[src/rtl/rle_decode.sv]
`default_nettype none
// ============================================================================
//  Module      : rle_decode
//  Description : Run-length decompressor. Reads {count, value} byte pairs
//                from SRAM port A, expands each pair into `count` copies of
//                `value`, writes the plaintext back through the same port
//                and reports the decoded length.
//  Revision    : 1.0 - initial release
// ============================================================================
module rle_decode (
    input  logic        clk,
    input  logic        nreset,
    input  logic        start,
    input  logic [31:0] rle_addr,
    input  logic [31:0] rle_size,
    input  logic [31:0] message_addr,
    output logic [31:0] message_size,
    output logic        done,
    output logic        error,
    output logic        port_A_clk,
    output logic [15:0] port_A_addr,
    output logic        port_A_we,
    output logic [31:0] port_A_data_in,
    input  logic [31:0] port_A_data_out
);

    typedef enum logic [2:0] {
        S_IDLE    = 3'd0,
        S_FETCH   = 3'd1,
        S_CAPTURE = 3'd2,
        S_DECODE  = 3'd3,
        S_EXPAND  = 3'd4,
        S_WRITE   = 3'd5,
        S_FLUSH   = 3'd6,
        S_DONE    = 3'd7
    } state_t;

    state_t      r_state;
    state_t      w_state_nxt;

    // Only the low 16 address bits ever reach the SRAM, so only those are kept.
    logic [15:0] r_rle_addr;
    logic [15:0] r_msg_addr;
    logic [31:0] r_rle_size;
    logic [31:0] r_message_size;
    logic        r_error;
    logic [31:0] r_in_byte;     // index of the next input byte to consume
    logic [13:0] r_out_word;    // wraps with the 16-bit byte address
    logic [31:0] r_in_buf;
    logic [31:0] r_out_buf;
    logic [7:0]  r_count;
    logic [7:0]  r_value;

    logic        w_accept;
    logic [7:0]  w_in_byte_val;
    logic [31:0] w_in_byte_nxt;
    logic [1:0]  w_slot;
    logic [7:0]  w_count_dec;
    logic [15:0] w_rd_addr;
    logic [15:0] w_wr_addr;

    // Address bits that are dropped on purpose (alignment and 16-bit window).
    wire w_unused = &{1'b0, rle_addr[31:16], rle_addr[1:0],
                      message_addr[31:16], message_addr[1:0]};

    assign w_accept      = ((r_state == S_IDLE) || (r_state == S_DONE)) && start;
    assign w_in_byte_val = r_in_buf[{r_in_byte[1:0], 3'b000} +: 8];
    assign w_in_byte_nxt = r_in_byte + 32'd1;
    assign w_slot        = r_message_size[1:0];
    assign w_count_dec   = r_count - 8'd1;
    assign w_rd_addr     = r_rle_addr + {r_in_byte[15:2], 2'b00};
    assign w_wr_addr     = r_msg_addr + {r_out_word, 2'b00};

    assign port_A_clk    = clk;
    assign message_size  = r_message_size;
    assign error         = r_error;
    assign done          = (r_state == S_DONE);

    // Where to go once the byte at index idx-1 is fully handled: end of
    // stream flushes, a word boundary refills the input buffer.
    function automatic state_t f_continue(input logic [31:0] idx,
                                          input logic [31:0] size);
        if (idx == size)
            return S_FLUSH;
        else if (idx[1:0] == 2'b00)
            return S_FETCH;
        else
            return S_DECODE;
    endfunction

    // State register
    always_ff @(posedge clk or negedge nreset) begin
        if (!nreset)
            r_state <= S_IDLE;
        else
            r_state <= w_state_nxt;
    end

    // Next-state and SRAM port drive
    always_comb begin
        w_state_nxt    = r_state;
        port_A_addr    = 16'h0000;
        port_A_we      = 1'b0;
        port_A_data_in = 32'h0000_0000;
        case (r_state)
            S_IDLE, S_DONE: begin
                if (start)
                    w_state_nxt = (rle_size == 32'd0) ? S_DONE : S_FETCH;
            end
            S_FETCH: begin
                port_A_addr = w_rd_addr;
                w_state_nxt = S_CAPTURE;
            end
            S_CAPTURE: begin
                w_state_nxt = S_DECODE;
            end
            S_DECODE: begin
                if (r_in_byte[0] && (r_count != 8'd0))
                    w_state_nxt = S_EXPAND;
                else
                    w_state_nxt = f_continue(w_in_byte_nxt, r_rle_size);
            end
            S_EXPAND: begin
                if (w_slot == 2'd3)
                    w_state_nxt = S_WRITE;
                else if (w_count_dec == 8'd0)
                    w_state_nxt = f_continue(r_in_byte, r_rle_size);
                else
                    w_state_nxt = S_EXPAND;
            end
            S_WRITE: begin
                port_A_we      = 1'b1;
                port_A_addr    = w_wr_addr;
                port_A_data_in = r_out_buf;
                w_state_nxt    = (r_count != 8'd0) ? S_EXPAND
                                                   : f_continue(r_in_byte, r_rle_size);
            end
            S_FLUSH: begin
                // Unused bytes are already zero because the buffer is
                // cleared after every full-word write.
                port_A_we      = (w_slot != 2'd0);
                port_A_addr    = w_wr_addr;
                port_A_data_in = r_out_buf;
                w_state_nxt    = S_DONE;
            end
            default: begin
                w_state_nxt = S_IDLE;
            end
        endcase
    end

    // Datapath: job latch, input buffer, byte decode and output assembly
    always_ff @(posedge clk or negedge nreset) begin
        if (!nreset) begin
            r_rle_addr     <= 16'h0000;
            r_msg_addr     <= 16'h0000;
            r_rle_size     <= 32'd0;
            r_message_size <= 32'd0;
            r_error        <= 1'b0;
            r_in_byte      <= 32'd0;
            r_out_word     <= 14'd0;
            r_in_buf       <= 32'h0000_0000;
            r_out_buf      <= 32'h0000_0000;
            r_count        <= 8'd0;
            r_value        <= 8'd0;
        end else if (w_accept) begin
            r_rle_addr     <= {rle_addr[15:2], 2'b00};
            r_msg_addr     <= {message_addr[15:2], 2'b00};
            r_rle_size     <= rle_size;
            r_message_size <= 32'd0;
            r_error        <= 1'b0;
            r_in_byte      <= 32'd0;
            r_out_word     <= 14'd0;
            r_out_buf      <= 32'h0000_0000;
            r_count        <= 8'd0;
            r_value        <= 8'd0;
        end else begin
            case (r_state)
                S_CAPTURE: begin
                    r_in_buf <= port_A_data_out;
                end
                S_DECODE: begin
                    r_in_byte <= w_in_byte_nxt;
                    if (!r_in_byte[0]) begin
                        r_count <= w_in_byte_val;
                        // A count byte that ends the stream has no partner.
                        if (w_in_byte_nxt == r_rle_size)
                            r_error <= 1'b1;
                    end else begin
                        r_value <= w_in_byte_val;
                    end
                end
                S_EXPAND: begin
                    r_out_buf[{w_slot, 3'b000} +: 8] <= r_value;
                    r_message_size <= r_message_size + 32'd1;
                    r_count        <= w_count_dec;
                end
                S_WRITE: begin
                    r_out_word <= r_out_word + 14'd1;
                    r_out_buf  <= 32'h0000_0000;
                end
                default: begin
                end
            endcase
        end
    end

endmodule
`default_nettype wire

[config.mk]
export PLATFORM = asap7
export DESIGN_NAME = rle_decode
export DESIGN_NICKNAME = d
export VERILOG_FILES = /design/src/rtl/rle_decode.sv
export SDC_FILE = /design/constraint.sdc
export NUM_CORES = 1
export LEC_CHECK = 0
export BUFFER_PORTS_ARGS = -buffer_cell BUFx2_ASAP7_75t_R
export CAP_MARGIN = 20
export CORE_AREA = 0.8 0.8 19 19.2
export CORNER = BC
export DETAILED_ROUTE_END_ITERATION = 8
export DIE_AREA = 0 0 19.8 20
export HOLD_SLACK_MARGIN = 10.0
export PLACE_DENSITY_LB_ADDON = 0.2
export SYNTH_ARGS = -nofsm -noshare
export SYNTH_HDL_FRONTEND = slang
export SYNTH_SLANG_ARGS = --single-unit
[constraint.sdc]
# times in ps, capacitances in fF
create_clock -name clk -period 1263 [get_ports clk]
set_input_delay 252.6 -clock clk [delete_from_list [all_inputs] [get_ports clk]]
set_output_delay 252.6 -clock clk [all_outputs]
set_load 5 [all_outputs]
==> run summary, run 1 <==
outcome -> completed
number of max-cap violations -> 0
Post-Syn Instances -> 1,367
die area -> 396.0 um^2
fin. max-slew vios -> 0
FP Rows -> 68
Cell Area, Synth -> 195.6 um^2
final hold vios -> 0
total I/O pin count -> 215
WHS Path Cells -> 1
postcts setup bufs -> 0
CTS Buf Count -> 27
# H-tree levels -> 1
share of cells above drive strength 1 -> 31.55%
yosys warns -> 1
drt total wl -> 3855 um
normalized max-slew margin -> 7.036%
Die W -> 19.80 um
Pre-antenna DRT Iters -> 4
Synth Area per Inst -> 0.1431 um^2
antenna violation net count after detailed routing -> 0
ys async rst share -> 100.0%
Seq cells post-synth -> 222
CP startpoint kind -> clock port
Synth area leaders -> DFFASRHQNx1, XNOR2x2, AO21x1
sequential area share after synthesis -> 43.03%
Sum Neg Setup Slack -> 0 ps
post-CTS sizing -> 0
Req. time, crit path -> 1010 ps
WL M4 -> 493 um
via/cell ratio -> 7.285
routed len/inst -> 2.073 um
vias in the first global route -> 12,200
Die H -> 20 um
largest net degree at the start of global routing -> 126
Crit path max-delay family -> buffers and inverters
Worst path depth -> 4
post-route core utilization -> 67.27%
most frequent cell after synthesis -> DFFASRHQNx1
CP endpoint kind -> primary output
Pwr per Cell Area -> 5540 nW/um^2
DPL Wire Length -> 2780 um
vias -> 13,550
unrepaired setup endpoints after global routing -> no
peak supply drop -> 2.186 mV
Initial Util -> 58.71%
Worst Clk Skew -> 5.693 ps
cell repeated most along the worst path -> BUFx4
Synth top area share -> 43.03%
Ant. Diodes -> 0
WL M2 -> 1519 um
worst-skew pair later-pin latency -> 75 ps
total global routing overflow -> 0
crit-path max cell delay -> 29 ps
M3 WL post-DR -> 1746 um
Finish-stage setup viols -> 0
Buf/Inv on CP -> 4
synthesis-to-finish area growth -> 14.57%
RePlAce Congestion -> 0.5796
Leak -> 115.8 nW
Port Buffers -> 176
critical path class -> clock port to primary output
Least-Margin Pin Slew -> 297.5 ps
critical path arrival -> 728 ps
clk slew on worst S/H paths -> 12 ps
Final #Nets -> 1,842
Core Area -> 333.1 um^2
first-pass GRT wire length -> 6125 um
Root Buffer -> BUFx4
Post-synth top flop -> DFFASRHQNx1
hold_buf cts -> 0
post-synth cell types -> 36
worst reg2reg path depth -> 7
Initial DRC Count -> 433
DRC violations left -> 0
fill count -> 1,836
cell taking the most area after synthesis -> DFFASRHQNx1
min-delay worst type -> flip-flop to flip-flop
crit path cell chain -> BUFx4 > BUFx4 > BUFx8 > BUFx2
CTS tree -> built
most common library cells after synthesis -> DFFASRHQNx1, AO21x1, NOR2x1
All-Layer GR Usage -> 11.62%
CP max stage cell -> BUFx4
CTS max path bufs -> 3
critical-path maximum fanout -> 13
placed cells by master (no fill, tap or decap), types with 9 or more instances in the layout:
cell type,instances
DFFASRHQNx1,222
MAJx2,18
AND3x1,64
XOR2x2,34
OR4x1,32
NAND2x1,70
INVx1,105
BUFx2,182
XNOR2x2,80
AO21x1,145
OA211x2,44
OR5x1,18
AO22x1,9
BUFx12,9
OR3x1,59
BUFx8,25
NOR2x1,122
OA21x2,22
AND2x2,56
OR2x2,49
NOR3x1,14
TIEHIx1,222
AO32x1,22
AND4x1,13
OAI21x1,27
flip-flops by register name, summed over array words and instances (netlist names), 3 cells and up:
register,cells
r_count,8
message_size,32
r_state,3
r_rle_size,32
r_out_buf,32
r_in_byte,32
r_value,8
r_rle_addr,14
r_msg_addr,14
r_in_buf,32
r_out_word,14
kinds of logic after synthesis:
kind of cell / Yosys count / share of synthesized area [%]
xor gates and xnor gates: 115 / 9.437
DFF: 222 / 43.03
AOI/OAI and AO/OA: 288 / 15.20
other: 2 / 0.04473
buffers and inverters: 201 / 5.941
adders and majority gates: 26 / 2.042
and+or+nand+nor: 513 / 24.31
final timing paths:
path / from / to / slack [ps]
setup / recovery: clk / port_A_clk / 282
hold / removal: r_count[0] / r_count[0] / 49
setup reg to reg: r_state[2] / r_out_buf[30] / 827
hold reg to reg: r_count[0] / r_count[0] / 49
max in group asynchronous: nreset / message_size[6] / 905
min in group asynchronous: nreset / r_msg_addr[12] / 203
layer usage:
layer	global-route usage (%)	part of all wire [%]	vias to the layer above
M2	32.08	39	7427
M4	2.646	13	117
M3	21.05	45	928
M1	-	-	5079
M5	1.964	2.5	0
M6	0	0	0
M7	0	0	-
metrics by stage:
| step | power [W] | hold WS, ps | instance area (um^2) | cells | setup WS, ps |
|---|---|---|---|---|---|
| finish | 0.001241 | 48.81 | 224.1 | 1860 | 282.3 |
| global route | 0.001283 | 50.51 | 224.1 | 1860 | 275.5 |
| CTS | 0.001240 | 48.25 | 223.4 | 1858 | 279.0 |
| detailed placement | 0.0009890 | 48.18 | 215.7 | 1808 | 362.1 |
| global placement | 0.0009812 | 48.87 | 215.5 | 1807 | 362.1 |
| floorplan | 0.0009200 | 45.67 | 205.3 | 1589 | 362.1 |
power breakdown:
group | internal, W | total (W) | switching [W]
combinational | 0.000299 | 0.000567 | 0.000268
clock | 0.000153 | 0.000255 | 0.000102
sequential | 0.000323 | 0.000420 | 0.0000970
total | 0.000775 | 0.00124 | 0.000466
area by class of cell:
type                            instances  area, um^2  area share (%)
Inverter                              105       4.593           2.050
Tap cell                              136       3.966           1.770
Sequential cell                       222       84.16           37.56
Clock inverter                          4      0.3353          0.1497
Timing Repair Buffer                  180       13.89           6.201
Multi-Input combinational cell        942       99.86           44.56
Tie cell                              224       9.798           4.372
Clock buffer                           47       7.480           3.338
(Power assumes the default switching activity.)
==> inputs of run 2 (changes only) <==
CORE_AREA = 0.8 0.8 19.2 19.4   (was 0.8 0.8 19 19.2)
DIE_AREA = 0 0 20 20.2   (was 0 0 19.8 20)
clock period = 980 ps   (was 1263 ps; I/O delays follow)
==> run 2 against run 1 <==
Effect of this change:
- cell count is essentially flat
- utilization is 0.91 points lower
- highest routed layer unchanged
- register-to-register slack got worse by 330 ps
- routed wire length rose by 0.23%
- flip-flop and latch count unchanged
==> run summary, run 2 (same netlist as run 1, synthesis figures left out) <==
postcts setup bufs -> 0 (unchanged)
Initial DRC Count -> 413 (-4.6%)
worst reg2reg path depth -> 8 (+1)
Pre-antenna DRT Iters -> 4 (unchanged)
CTS tree -> built
critical path arrival -> 586 ps (-142 ps)
via/cell ratio -> 7.371 (+1.2%)
M3 WL post-DR -> 1723 um (-1.3%)
Die H -> 20.20 um (+1.0%)
Port Buffers -> 176 (unchanged)
Worst Clk Skew -> 6.010 ps (+0.3176 ps)
share of cells above drive strength 1 -> 31.51% (-0.040 points)
Final #Nets -> 1,842 (unchanged)
Initial Util -> 58.02% (-0.69 points)
fin. max-slew vios -> 0 (unchanged)
Leak -> 115.3 nW (-0.44%)
switch share -> 37.76% (+0.19 points)
number of max-cap violations -> 0 (unchanged)
post-CTS sizing -> 0 (unchanged)
min-delay worst type -> flip-flop to flip-flop
critical-path maximum fanout -> 12 (-1)
WHS Path Cells -> 1 (unchanged)
GR Layer Usage M3 -> 20.86% (-0.18 points)
total I/O pin count -> 215 (unchanged)
first-pass GRT wire length -> 6168 um (+0.70%)
commonest cells after routing, fill and taps aside -> DFFASRHQNx1, TIEHIx1, BUFx2, AO21x1, NOR2x1
FP Rows -> 68 (unchanged)
Finish-stage setup viols -> 0 (unchanged)
WL M4 -> 477 um (-3.2%)
CTS max path bufs -> 3 (unchanged)
GRT busiest layer -> M2
vias -> 13,700 (+1.1%)
Ant. Diodes -> 0 (unchanged)
NetSw -> 0.0005973 W (+28%)
sequential share of power -> 34.2% (+0.4 points)
CP startpoint kind -> clock port
normalized max-slew margin -> 26.49% (+19 points)
critical path class -> clock port to primary output
post-route core utilization -> 66.36% (-0.91 points)
M2 Usage GRT -> 30.47% (-1.6 points)
DPL Wire Length -> 2773 um (-0.25%)
Root Buffer -> BUFx4
die area -> 404.0 um^2 (+2.0%)
All-Layer GR Usage -> 11.37% (-0.25 points)
clk slew on worst S/H paths -> 12 ps (about the same)
Core Area -> 337.1 um^2 (+1.2%)
unrepaired setup endpoints after global routing -> no
drt total wl -> 3864 um (+0.23%)
total global routing overflow -> 0 (unchanged)
Least-Margin Pin Slew -> 235.2 ps (-62.26 ps)
largest net degree at the start of global routing -> 136 (+7.9%)
Req. time, crit path -> 784 ps (-226 ps)
WL M2 -> 1538 um (+1.3%)
Sum Neg Setup Slack -> 0 ps (unchanged)
Combinational Power Share -> 46.3% (+0.6 points)
M4 Use GR -> 2.561% (-0.085 points)
routed len/inst -> 2.079 um (+0.29%)
CTS Buf Count -> 27 (unchanged)
RePlAce Congestion -> 0.5836 (+0.69%)
synthesis-to-finish area growth -> 14.36%
peak supply drop -> 2.537 mV (+16%)
Internal -> 0.0009843 W (+27%)
outcome -> completed
# H-tree levels -> 1 (unchanged)
fill count -> 1,846 (+0.54%)
vias in the first global route -> 12,350 (+1.2%)
antenna violation net count after detailed routing -> 0 (unchanged)
Pwr per Cell Area -> 7071 nW/um^2 (+28%)
worst-skew pair later-pin latency -> 73 ps (-2 ps)
DRC violations left -> 0 (unchanged)
final hold vios -> 0 (unchanged)
Die W -> 20 um (+1.0%)
CP endpoint kind -> primary output
hold_buf cts -> 0 (unchanged)
Min Hold Slack -> 49.02 ps (+0.2043 ps)
clock share of power -> 19.5% (-1.0 points)
==> run 2: cell types whose count changed in the layout (fill, tap and decap cells not counted), sizes merged <==
cell,before,now
BUF,227,230
INV,109,105
==> run 2: power groups by stage <==
stage                     logic [W]  clock network, W  registers [W]
after floorplan            0.000675        0.00000447       0.000506
after global placement     0.000715        0.00000447       0.000545
after detailed placement   0.000724        0.00000447       0.000546
after CTS                  0.000726          0.000311       0.000541
after global routing       0.000762          0.000322       0.000548
final                      0.000732          0.000308       0.000541
==> run 2: path summary, 6_finish.rpt <==
| path | startpoint | to | slack, ps |
|---|---|---|---|
| max in group asynchronous | nreset | r_in_byte[23] | 666 |
| min in group asynchronous | nreset | message_size[6] | 139 |
| worst max register to register | r_state[2] | r_count[1] | 498 |
| worst min-delay path | r_count[0] | r_count[0] | 49 |
| worst max-delay path | clk | port_A_clk | 198 |
| worst min register to register | r_count[0] | r_count[0] | 49 |
==> run 2: per-stage QoR <==
stage | std cells | power, W | area (um^2) | setup WS [ps]
global placement | 1806 | 0.001265 | 215.4 | 277.2
global route | 1859 | 0.001633 | 223.7 | 191.8
floorplan | 1589 | 0.001186 | 205.3 | 277.2
CTS | 1856 | 0.001577 | 222.7 | 193.6
detailed placement | 1807 | 0.001274 | 215.5 | 277.2
finish | 1859 | 0.001582 | 223.7 | 198.0
==> run 2: area by class of cell <==
class	count	area, um^2	area share [%]
Sequential cell	222	84.16	37.62
Tap cell	136	3.966	1.773
Multi-Input combinational cell	942	99.86	44.64
Timing Repair Buffer	180	14.04	6.277
Inverter	105	4.593	2.053
Tie cell	224	9.798	4.380
Clock buffer	50	7.275	3.253
==> run 2: critical path: stages <==
cell and delay, ps:
BUFx4 17, BUFx4 28, BUFx8 26, BUFx2 20
==> run 2: per-layer routing <==
metal	up-vias	share of wire [%]
M1	5078	-
M2	7517	40
M3	980	45
M4	127	12
M5	0	3.2
M6	0	0
M7	-	0
==> inputs of run 3 (changes only) <==
CORE_AREA = 0.8 0.8 20.2 20.4   (was 0.8 0.8 19.2 19.4)
DIE_AREA = 0 0 21 21.2   (was 0 0 20 20.2)
clock period = 638 ps   (was 980 ps; I/O delays follow)
==> run 3 against run 2 <==
Effect of this change:
- combinational power is 54% higher
- routed wire length is 2.6% higher
- setup slack lost 170 ps
- flip-flop and latch count did not move
- clock skew fell by 0.066 ps
- clock power is 38% higher
- highest routed layer unchanged
- largest power group unchanged
- total power rose by 50%
- global-route usage decreased by 0.78 points
- via count down 0.88%
- first-iteration DRC count down 1.7%
- critical path depth up 11
==> run summary, run 3 (same netlist as run 1, synthesis figures left out) <==
NetSw -> 0.0009099 W (+52%)
WL M4 -> 438 um (-8.2%)
clk slew on worst S/H paths -> 11 ps (about the same)
normalized max-slew margin -> 16.92% (-9.6 points)
Core Area -> 376.9 um^2 (+12%)
WL M2 -> 1650 um (+7.3%)
crit path cell chain -> FAx1 > INVx1 > MAJx2 > MAJx2 > FAx1 > FAx1 > MAJx2 > MAJx2 > MAJx2 > MAJx2 > MAJx2 > MAJx2 > XNOR2x2 > AO32x1 > BUFx2
GRT busiest layer -> M2
first-pass GRT wire length -> 6214 um (+0.75%)
FP Rows -> 72 (+5.9%)
worst-skew pair later-pin latency -> 75 ps (+2 ps)
fill count -> 2,103 (+14%)
M3 WL post-DR -> 1773 um (+2.9%)
GR Layer Usage M3 -> 19.24% (-1.6 points)
# H-tree levels -> 1 (unchanged)
RePlAce Congestion -> 0.5719 (-2.0%)
routed len/inst -> 2.125 um (+2.3%)
fin. max-slew vios -> 0 (unchanged)
M2 Usage GRT -> 28.85% (-1.6 points)
CP startpoint kind -> flip-flop
share of cells above drive strength 1 -> 31.48% (-0.040 points)
All-Layer GR Usage -> 10.59% (-0.78 points)
CTS tree -> built
drt total wl -> 3966 um (+2.6%)
peak supply drop -> 3.191 mV (+26%)
Worst Clk Skew -> 5.945 ps (-0.06569 ps)
Req. time, crit path -> 510 ps (-274 ps)
outcome -> completed
critical path arrival -> 484 ps (-102 ps)
vias in the first global route -> 12,130 (-1.8%)
DPL Wire Length -> 2884 um (+4.0%)
Pre-antenna DRT Iters -> 4 (unchanged)
critical-path maximum fanout -> 5 (-7)
crit-path max cell delay -> 61 ps (+33 ps)
Internal -> 0.001468 W (+49%)
total I/O pin count -> 215 (unchanged)
Ant. Diodes -> 0 (unchanged)
number of max-cap violations -> 0 (unchanged)
Die W -> 21 um (+5.0%)
CP max stage cell -> DFFASRHQNx1
synthesis-to-finish area growth -> 13.99%
Sum Neg Setup Slack -> 0 ps (unchanged)
Finish-stage setup viols -> 0 (unchanged)
final hold vios -> 0 (unchanged)
vias -> 13,580 (-0.88%)
Initial Util -> 51.90% (-6.1 points)
Root Buffer -> BUFx4
total global routing overflow -> 0 (unchanged)
Die H -> 21.20 um (+5.0%)
critical path class -> flip-flop to primary output
Final #Nets -> 1,845 (+0.16%)
CP endpoint kind -> primary output
CTS Buf Count -> 27 (unchanged)
Pwr per Cell Area -> 10,670 nW/um^2 (+51%)
Initial DRC Count -> 406 (-1.7%)
fmax -> 1.635 GHz
Port Buffers -> 176 (unchanged)
antenna violation net count after detailed routing -> 0 (unchanged)
min-delay worst type -> flip-flop to flip-flop
DRC violations left -> 0 (unchanged)
post-CTS sizing -> 0 (unchanged)
switch share -> 38.26% (+0.50 points)
hold_buf cts -> 0 (unchanged)
WHS Path Cells -> 1 (unchanged)
Least-Margin Pin Slew -> 265.9 ps (+30.64 ps)
worst reg2reg path depth -> 8 (unchanged)
die area -> 445.2 um^2 (+10%)
largest net degree at the start of global routing -> 125 (-8.1%)
Combinational Power Share -> 47.6% (+1.3 points)
commonest cells after routing, fill and taps aside -> DFFASRHQNx1, TIEHIx1, BUFx2, AO21x1, NOR2x1
Final Total Pwr -> 0.002378 W (+50%)
via/cell ratio -> 7.278 (-1.3%)
M4 Use GR -> 2.383% (-0.18 points)
Tcrit/Tclk final -> 95.84%
CTS max path bufs -> 3 (unchanged)
clock share of power -> 17.9% (-1.6 points)
minimum clock period -> 611.4 ps
unrepaired setup endpoints after global routing -> no
Leak -> 114.3 nW (-0.79%)
sequential share of power -> 34.5% (+0.3 points)
cell repeated most along the worst path -> MAJx2
[run 3: stage by stage]
stage	utilization (%)	setup WS (ps)	instances	instance area [um^2]	hold slack (ps)
finish	59.16	26.55	1866	223.0	48.43
global route	59.16	9.618	1866	223.0	50.75
CTS	58.97	9.886	1863	222.2	48.58
detailed placement	57.32	90.33	1818	216.0	48.10
global placement	57.28	92.26	1817	215.9	48.75
floorplan	-	121.4	1589	205.3	45.67
[run 3: metal layers]
layer / vias to the layer above / part of all wire (%)
M2: 7539 / 42
M6: 0 / 0
M1: 5080 / -
M4: 118 / 11
M5: 0 / 2.6
M7: - / 0
M3: 844 / 45
[run 3: critical path, delay by kind of cell, from the launching register on]
family | cells | cell delay [ps]
AO/OA/AOI/OAI | 1 | 23
XOR/XNOR | 1 | 19
adder cells (fa/ha/maj) | 11 | 273
buffers and inverters | 2 | 33
flip-flops | 1 | 61
[run 3: repair_timing]
action                                  CTS  global route
endpoints found under the setup margin    0             1
endpoints found under the hold margin     0             0
setup buffers                             0             1
[run 3: power groups by stage]
stage	clock (W)	combinational, W	sequential (W)
after floorplan	0.00000687	0.00104	0.000777
after global placement	0.00000687	0.00111	0.000828
after detailed placement	0.00000687	0.00112	0.000829
after CTS	0.000431	0.00112	0.000821
after global routing	0.000449	0.00118	0.000832
final	0.000426	0.00113	0.000821
[run 3: final timing paths]
check	slack, ps	endpoint	startpoint
setup / recovery	27	port_A_addr[14]	r_in_byte[3]
hold / removal	48	r_count[0]	r_count[0]
setup reg to reg	193	r_value[3]	r_state[2]
hold reg to reg	48	r_count[0]	r_count[0]
max in group asynchronous	398	r_rle_addr[14]	nreset
min in group asynchronous	69	message_size[6]	nreset
[run 3: cell type report]
type | instances | area (um^2) | share of cell area [%]
clock buffers | 46 | 6.284 | 2.818
inverters | 105 | 4.593 | 2.060
multi-input cells | 942 | 99.86 | 44.79
flip-flops and latches | 222 | 84.16 | 37.75
well taps | 144 | 4.199 | 1.883
tie cells | 224 | 9.798 | 4.394
repair buffers | 183 | 14.07 | 6.310
